<file path="config.mk">
export PLATFORM = ihp-sg13g2
export DESIGN_NAME = mem_arbiter
export DESIGN_NICKNAME = d
export VERILOG_FILES = /design/src/rtl/mem_arbiter.sv
export SDC_FILE = /design/constraint.sdc
export NUM_CORES = 1
export LEC_CHECK = 0
export BUFFER_PORTS_ARGS = -buffer_cell sg13g2_buf_4
export CAP_MARGIN = 40
export CORE_MARGIN = 24
export CORE_UTILIZATION = 47
export CTS_CLUSTER_SIZE = 8
export DETAILED_ROUTE_END_ITERATION = 12
export PLACE_DENSITY = 0.94
export SLEW_MARGIN = 20
export SYNTH_ARGS = -nofsm -noshare
export SYNTH_HDL_FRONTEND = slang
export SYNTH_SLANG_ARGS = --single-unit
</file>
<file path="constraint.sdc">
create_clock -name CLK -period 2.3 [get_ports CLK]
set_clock_uncertainty 0.1 [all_clocks]
set_input_delay 0.23 -clock CLK [delete_from_list [all_inputs] [get_ports CLK]]
set_output_delay 0.23 -clock CLK [all_outputs]
set_load 0.1 [all_outputs]
</file>
<file path="src/rtl/mem_arbiter.sv">
// mem_arbiter: shares one single-port RAM between the I and D cache ports of NCORES cores.
// Data requests beat instruction requests; cores within a class are served round-robin.
module mem_arbiter #(
    parameter int NCORES = 2,
    parameter int ADDR_W = 32
) (
    input  logic                     CLK,
    input  logic                     nRST,
    input  logic [NCORES-1:0]        iREN,
    input  logic [NCORES*ADDR_W-1:0] iaddr,
    output logic [NCORES-1:0]        iwait,
    output logic [NCORES*ADDR_W-1:0] iload,
    input  logic [NCORES-1:0]        dREN,
    input  logic [NCORES-1:0]        dWEN,
    input  logic [NCORES*ADDR_W-1:0] daddr,
    input  logic [NCORES*ADDR_W-1:0] dstore,
    output logic [NCORES-1:0]        dwait,
    output logic [NCORES*ADDR_W-1:0] dload,
    output logic                     ramREN,
    output logic                     ramWEN,
    output logic [ADDR_W-1:0]        ramaddr,
    output logic [ADDR_W-1:0]        ramstore,
    input  logic [ADDR_W-1:0]        ramload,
    input  logic [1:0]               ramstate,
    output logic                     busy
);

    localparam int IDX_W = (NCORES > 1) ? $clog2(NCORES) : 1;
    localparam logic [1:0] RAM_ACCESS = 2'd2;
    localparam logic [1:0] RAM_ERROR  = 2'd3;

    typedef logic [ADDR_W-1:0] word_t;
    typedef logic [IDX_W-1:0]  idx_t;
    typedef enum logic [1:0] {IDLE, XFER, RETRY} state_t;

    state_t            state;
    idx_t              rr_d, rr_i, gnt_core, d_win, i_win;
    logic              gnt_d, gnt_wr;
    logic [NCORES-1:0] dreq;
    logic              gnt_active, complete;
    word_t             d_sel_addr, d_sel_store, i_sel_addr;
    logic              d_sel_wr;

    function automatic idx_t next_idx(input idx_t k);
        if (int'(k) == NCORES - 1) return '0;
        return k + idx_t'(1);
    endfunction

    // First requester at or after rr, wrapping; scanning backwards lets the nearest one win.
    function automatic idx_t pick(input logic [NCORES-1:0] req, input idx_t rr);
        idx_t win, cand;
        win = rr;
        for (int off = NCORES - 1; off >= 0; off--) begin
            cand = idx_t'((int'(rr) + off) % NCORES);
            if (req[cand]) win = cand;
        end
        return win;
    endfunction

    assign dreq       = dREN | dWEN;
    assign gnt_active = gnt_d ? dreq[gnt_core] : iREN[gnt_core];
    assign complete   = (state == XFER) && gnt_active && (ramstate == RAM_ACCESS);
    assign busy       = (state != IDLE);

    // NOTE: every signal assigned in always_comb gets a default first so no latch is inferred.
    always_comb begin
        d_win       = pick(dreq, rr_d);
        i_win       = pick(iREN, rr_i);
        d_sel_addr  = '0;
        d_sel_store = '0;
        d_sel_wr    = 1'b0;
        i_sel_addr  = '0;
        for (int k = 0; k < NCORES; k++) begin
            if (d_win == idx_t'(k)) begin
                d_sel_addr  = daddr[k*ADDR_W +: ADDR_W];
                d_sel_store = dstore[k*ADDR_W +: ADDR_W];
                d_sel_wr    = dWEN[k];
            end
            if (i_win == idx_t'(k)) i_sel_addr = iaddr[k*ADDR_W +: ADDR_W];
        end
    end

    // Waits are released and load data steered only on the completion cycle.
    always_comb begin
        iwait = '1;
        dwait = '1;
        iload = '0;
        dload = '0;
        for (int k = 0; k < NCORES; k++) begin
            if (complete && gnt_core == idx_t'(k)) begin
                if (gnt_d) begin
                    dwait[k] = 1'b0;
                    if (!gnt_wr) dload[k*ADDR_W +: ADDR_W] = ramload;
                end else begin
                    iwait[k] = 1'b0;
                    iload[k*ADDR_W +: ADDR_W] = ramload;
                end
            end
        end
    end

    // NOTE: state and registered outputs use non-blocking assignments so every
    // branch sees the pre-edge values, independent of statement order.
    always_ff @(posedge CLK or negedge nRST) begin
        if (!nRST) begin
            state    <= IDLE;
            rr_d     <= '0;
            rr_i     <= '0;
            gnt_core <= '0;
            gnt_d    <= 1'b0;
            gnt_wr   <= 1'b0;
            ramREN   <= 1'b0;
            ramWEN   <= 1'b0;
            ramaddr  <= '0;
            ramstore <= '0;
        end else begin
            case (state)
                IDLE: begin
                    if (|dreq) begin
                        gnt_core <= d_win;
                        gnt_d    <= 1'b1;
                        gnt_wr   <= d_sel_wr;
                        ramaddr  <= d_sel_addr;
                        ramstore <= d_sel_store;
                        ramREN   <= ~d_sel_wr;
                        ramWEN   <= d_sel_wr;
                        state    <= XFER;
                    end else if (|iREN) begin
                        gnt_core <= i_win;
                        gnt_d    <= 1'b0;
                        gnt_wr   <= 1'b0;
                        ramaddr  <= i_sel_addr;
                        ramstore <= '0;
                        ramREN   <= 1'b1;
                        ramWEN   <= 1'b0;
                        state    <= XFER;
                    end
                end
                XFER: begin
                    if (!gnt_active) begin
                        ramREN <= 1'b0;
                        ramWEN <= 1'b0;
                        state  <= IDLE;
                    end else if (ramstate == RAM_ACCESS) begin
                        ramREN <= 1'b0;
                        ramWEN <= 1'b0;
                        state  <= IDLE;
                        if (gnt_d) rr_d <= next_idx(gnt_core);
                        else       rr_i <= next_idx(gnt_core);
                    end else if (ramstate == RAM_ERROR) begin
                        ramREN <= 1'b0;
                        ramWEN <= 1'b0;
                        state  <= RETRY;
                    end
                end
                RETRY: begin
                    if (!gnt_active) begin
                        state <= IDLE;
                    end else begin
                        ramREN <= ~gnt_wr;
                        ramWEN <= gnt_wr;
                        state  <= XFER;
                    end
                end
                default: begin
                    ramREN <= 1'b0;
                    ramWEN <= 1'b0;
                    state  <= IDLE;
                end
            endcase
        end
    end

endmodule

</file>
; Yosys cells after proc, flatten, opt, wreduce, memory -nomap -nowiden
; Cells that the tools add are included.
[op_classes]
add_sub_neg = 3
magnitude_cmp = 5
eq_ne = 7
mux = 71
bitwise = 5
reduce_logical = 14
[op_table]
columns = operator, count
row1 = 32-bit 2-to-1 mux, 14
row2 = 1-bit 2-to-1 mux, 49
row3 = "1-bit by 2-bit < comparator with 1-bit output, second input constant", 5
row4 = 2-bit 2-to-1 mux, 5
row5 = 4-bit AND reduction, 2
row6 = "2-bit equality test, second input constant", 3
row7 = 1-bit one-hot mux with 3 select lines, 2
row8 = 2-bit one-hot mux with 3 select lines, 1
row9 = 1-bit logical AND, 4
row10 = "4-bit by 2-bit != test with 1-bit output, second input constant", 1
row11 = 1-bit inverter, 4
row12 = 2-bit AND reduction, 2
row13 = 2-bit nonzero test, 2
row14 = 2-bit OR reduction, 2
row15 = "1-bit adder, second input constant", 3
row16 = "3-bit != test, second input constant", 1
row17 = 3-bit AND reduction, 1
row18 = "2-bit by 1-bit equality test with 1-bit output, second input constant", 1
row19 = 2-bit zero test, 1
row20 = "2-bit != test, second input constant", 1
row21 = 2-bit OR, 1
[totals]
ff_bits = 73
input_bits = 234
output_inout_bits = 199
word_cells = 115

; Longest topological paths before layout
[logic_depth]
depth_word = 9
depth_mapped = 10
mapped_depth_nobuf = 5

; Worst setup path after synthesis
; Ideal clock, no wire load.
[synth_path]
kind = register -> output
startpoint = register state[1]
endpoint = output dload[10]
arrival_ps = 1348
setup_slack_ps = 622
stages_incl_launch_ff = 10
cell_sequence = dfrbpq_1 -> buf_8 -> nand3b_1 -> nor2_2 -> and3_1 -> buf_2 -> and4_1 -> buf_4 -> buf_8 -> and2_1
[synth_via]
elab_chain_cells = 5
[synth_lines]
columns = item, line
row1 = start: declaration, 36  ; state_t state;
row2 = start signal: assignment, 106  ; state <= IDLE;
row3 = start signal: assignment, 127  ; state <= XFER;
row4 = start signal: assignment, 136  ; state <= XFER;
row5 = 2-bit by 1-bit equality test with 1-bit output, 62  ; assign complete = (state == XFER) && gnt_active && (ramstate == RAM_ACCESS);
row6 = 1-bit logical AND (2 in a row), 62
row7 = 1-bit logical AND, 90  ; if (complete && gnt_core == idx_t'(k)) begin
row8 = 32-bit 2-to-1 mux, 90
row9 = end: declaration, 18  ; output logic [NCORES*ADDR_W-1:0] dload,
; No other way between the ends.

; Worst setup path in the final report
[layout_path]
startpoint = register state[1]
endpoint = output dload[18]
; Same word-level chain as after synthesis.

==> results_dict.tcl <==
set metrics [dict create \
    cellLeakagePower_nw 372.8 \
    ir_worst_vdd_mv 7.714 \
    max_freq_mhz 463.3 \
    finalWirelength_mm 39.15 \
    dieArea_um2 35900 \
    violations "fanout limit" \
    syn_inst 651 \
    crit_path_start_kind "flop" \
    antenna_found_initial 0 \
    arrival_ps 1830 \
    clock-root-buffer "buf_8" \
    final_hold_viol_count 0 \
    cts.sinks 73 \
    coreArea_um2 19200 \
    vias 6364 \
    cp_max_fo 8 \
    crit_slowest_cell "and4_2" \
    stdcell_count 1136 \
    synthToLayoutAreaGrowth_pct 73.71 \
    final_core_util_pct 85.10 \
    critPathKind "reg2out" \
    tritoncts "built" \
    path_cells "nand3b_1 > nor2_2 > and3_1 > and4_2 > buf_1 > buf_2 > and2_1 > buf_4" \
    grt_util_all_layers_pct 14.05 \
    grt_pass1_wl_mm 54.17 \
    tap_cells 0 \
    cts_setup_buffers 0 \
    port_buffers 432 \
    cp_top_family "simple AND/OR/NAND/NOR gates" \
    final_layout_size_suffix_gt1_share_pct 40.67 \
    die_h_um 189.5 \
    route.detailed.drc 0 \
    design.portCount 433 \
    cap_viol_max_count 0 \
    worst_pin_slew_ps 359.4 \
    power_density_nw_per_um2 561.5 \
    final_nets 1365 \
    antenna_left 0 \
    grt_overflow_total 0 \
    cp.buffers_inverters 3 \
    synth_compound_area_share_pct 16.03 \
    drt_iter0_markers 521 \
    clockBufferDepth 2 \
    syn_area_um2 9408 \
    synth_simple_gate_area_share_pct 18.87 \
    clk_pin_slew_ps 30 \
    vias_per_cell 5.602 \
    dp_hpwl_mm 33.31 \
    die_width_um 189.5 \
    synthMuxAreaShare_pct 12.58 \
    routedWlPerCell_um 34.46 \
    reg2reg_from "state[1]" \
    fin_crit_sh_pct 93.85 \
    synth_nets 885 \
    synth.distinct_cells 29 \
    yosysSeqAreaShare_pct 38.02 \
    endpoint_kind "primary output" \
    place_inst 1111 \
    fanout_violations 1 \
    r2r_end "ramstore[26]" \
    required_ps 1970 \
    synth.avg_cell_area_um2 14.45 \
    final.setup.tns_ps 0 \
    htree_levels 4 \
    start_util_pct 48.99 \
    yosys_warnings 1 \
    finalMaxSlewViolations 0 \
    relSlewSlack_pct 85.67 \
    cts_inserted_buffers 17 \
    rsz0062_at_grt "false" \
    ys.flop_type "dfrbpq_1" \
    whs_ps 50.14 \
    ys_ff_latch 73 \
    min_path_type "in2async" \
    clk_latency_ps 290 \
    gp_congestion 0.6824 \
    synth_comb_area_leader "simple AND/OR/NAND/NOR gates" \
    placementRows 36 \
    reg2reg_setup_slack_ps 760 \
    post-route-min-period_ps 2159 \
    status "finished with violations" \
    slowest_delay_ps 270 \
    first_pass_iters 5 \
    grt_max_degree 17 \
    setup_viol 0 \
    synthXorXnorAreaFrac_pct 0 \
    diodes 0 \
    reg2reg_depth 7 \
    grt_pass1_vias 6220 \
]
==> flip-flops by register name (all words and copies together) (netlist names) <==
register / flops
ramWEN: 1
state: 2
ramstore: 32
rr_d: 1
ramREN: 1
rr_i: 1
gnt_d: 1
gnt_core: 1
gnt_wr: 1
ramaddr: 32
==> cells in the final DEF, fill, tap and decap left out, drive strengths merged, types with 2 or more instances in the layout <==
master,count
a21o,6
a22oi,62
nor3,6
o21ai,76
mux2,63
and4,2
and2,130
dfrbpq,73
buf,534
nand2,43
nand3b,3
a21oi,6
or2,2
nor2b,3
inv,113
nor2,6
==> repair_timing <==
action | 4_1_cts | 5_1_grt
hold buffers | 1 | 0
endpoints found under the setup margin | 0 | 34
hold endpoints to repair | 1 | 0
gates resized for setup | 0 | 4
==> metrics by stage <==
stage | worst slack, ps | cell area, um2 | total power, mW
floorplan | 621.8 | 9408 | 6.245
global placement | 459.4 | 15530 | 7.509
detailed placement | 379.9 | 15530 | 7.623
CTS | 91.77 | 16340 | 9.154
global route | 3.745 | 16340 | 9.480
finish | 141.5 | 16340 | 9.177
==> cell usage after synthesis, types with 2 or more instances <==
library cell	count	area share (%)
buf_2	11	1.1
nor2_1	5	0.39
buf_8	19	4.8
and4_1	2	0.31
dfrbpq_1	73	38
nor2b_1	3	0.29
inv_1	106	6.1
nand3b_1	3	0.41
buf_4	6	0.93
a21oi_1	6	0.58
buf_1	21	1.6
and2_1	130	13
nand2_1	43	3.3
or2_1	2	0.19
mux2_1	62	12
a22oi_1	62	7.2
a21o_1	6	0.81
o21ai_1	76	7.3
nor3_1	5	0.48
==> cell type report <==
cell class | instances | area, um2
clock buffers | 17 | 749.3
clock inverters | 7 | 38.10
fillers | 694 | 2861
inverters | 106 | 577.0
multi-input cells | 415 | 4469
flip-flops and latches | 73 | 3576
repair buffers | 518 | 6933
==> report_power, final <==
group,switching [mW],internal [mW],total [mW]
logic,3.35,1.47,4.82
clock network,0.433,1.05,1.48
registers,0.277,2.60,2.87
==> cell families (layout without fill, tap and decap cells) <==
kind of cell / count (synthesis) / in the layout
compound gates: 151 / 151
buf+inv: 163 / 648
simple gates: 200 / 200
mux: 64 / 64
flops: 73 / 73
==> worst max path at each step <==
| stage | from | end | cells after the start |
|---|---|---|---|
| after floorplan | state[1] | dload[10] | 9 |
| after global placement | ramstate[1] | dload[13] | 9 |
| after detailed placement | ramstate[1] | dload[26] | 9 |
| after CTS | state[1] | dload[26] | 8 |
| after global routing | state[1] | dload[26] | 8 |
| final | state[1] | dload[18] | 8 |
==> metal layers <==
metal / global-route usage [%] / routed length, um / vias to the layer above / part of all wire (%)
Metal1: - / - / 3150 / -
Metal2: 34.97 / 19500 / 2984 / 50
Metal3: 22.20 / 18000 / 228 / 46
Metal4: 0.4316 / 1642 / 2 / 4.2
Metal5: 0 / 8 / - / 0.020
(Power assumes the default switching activity.)
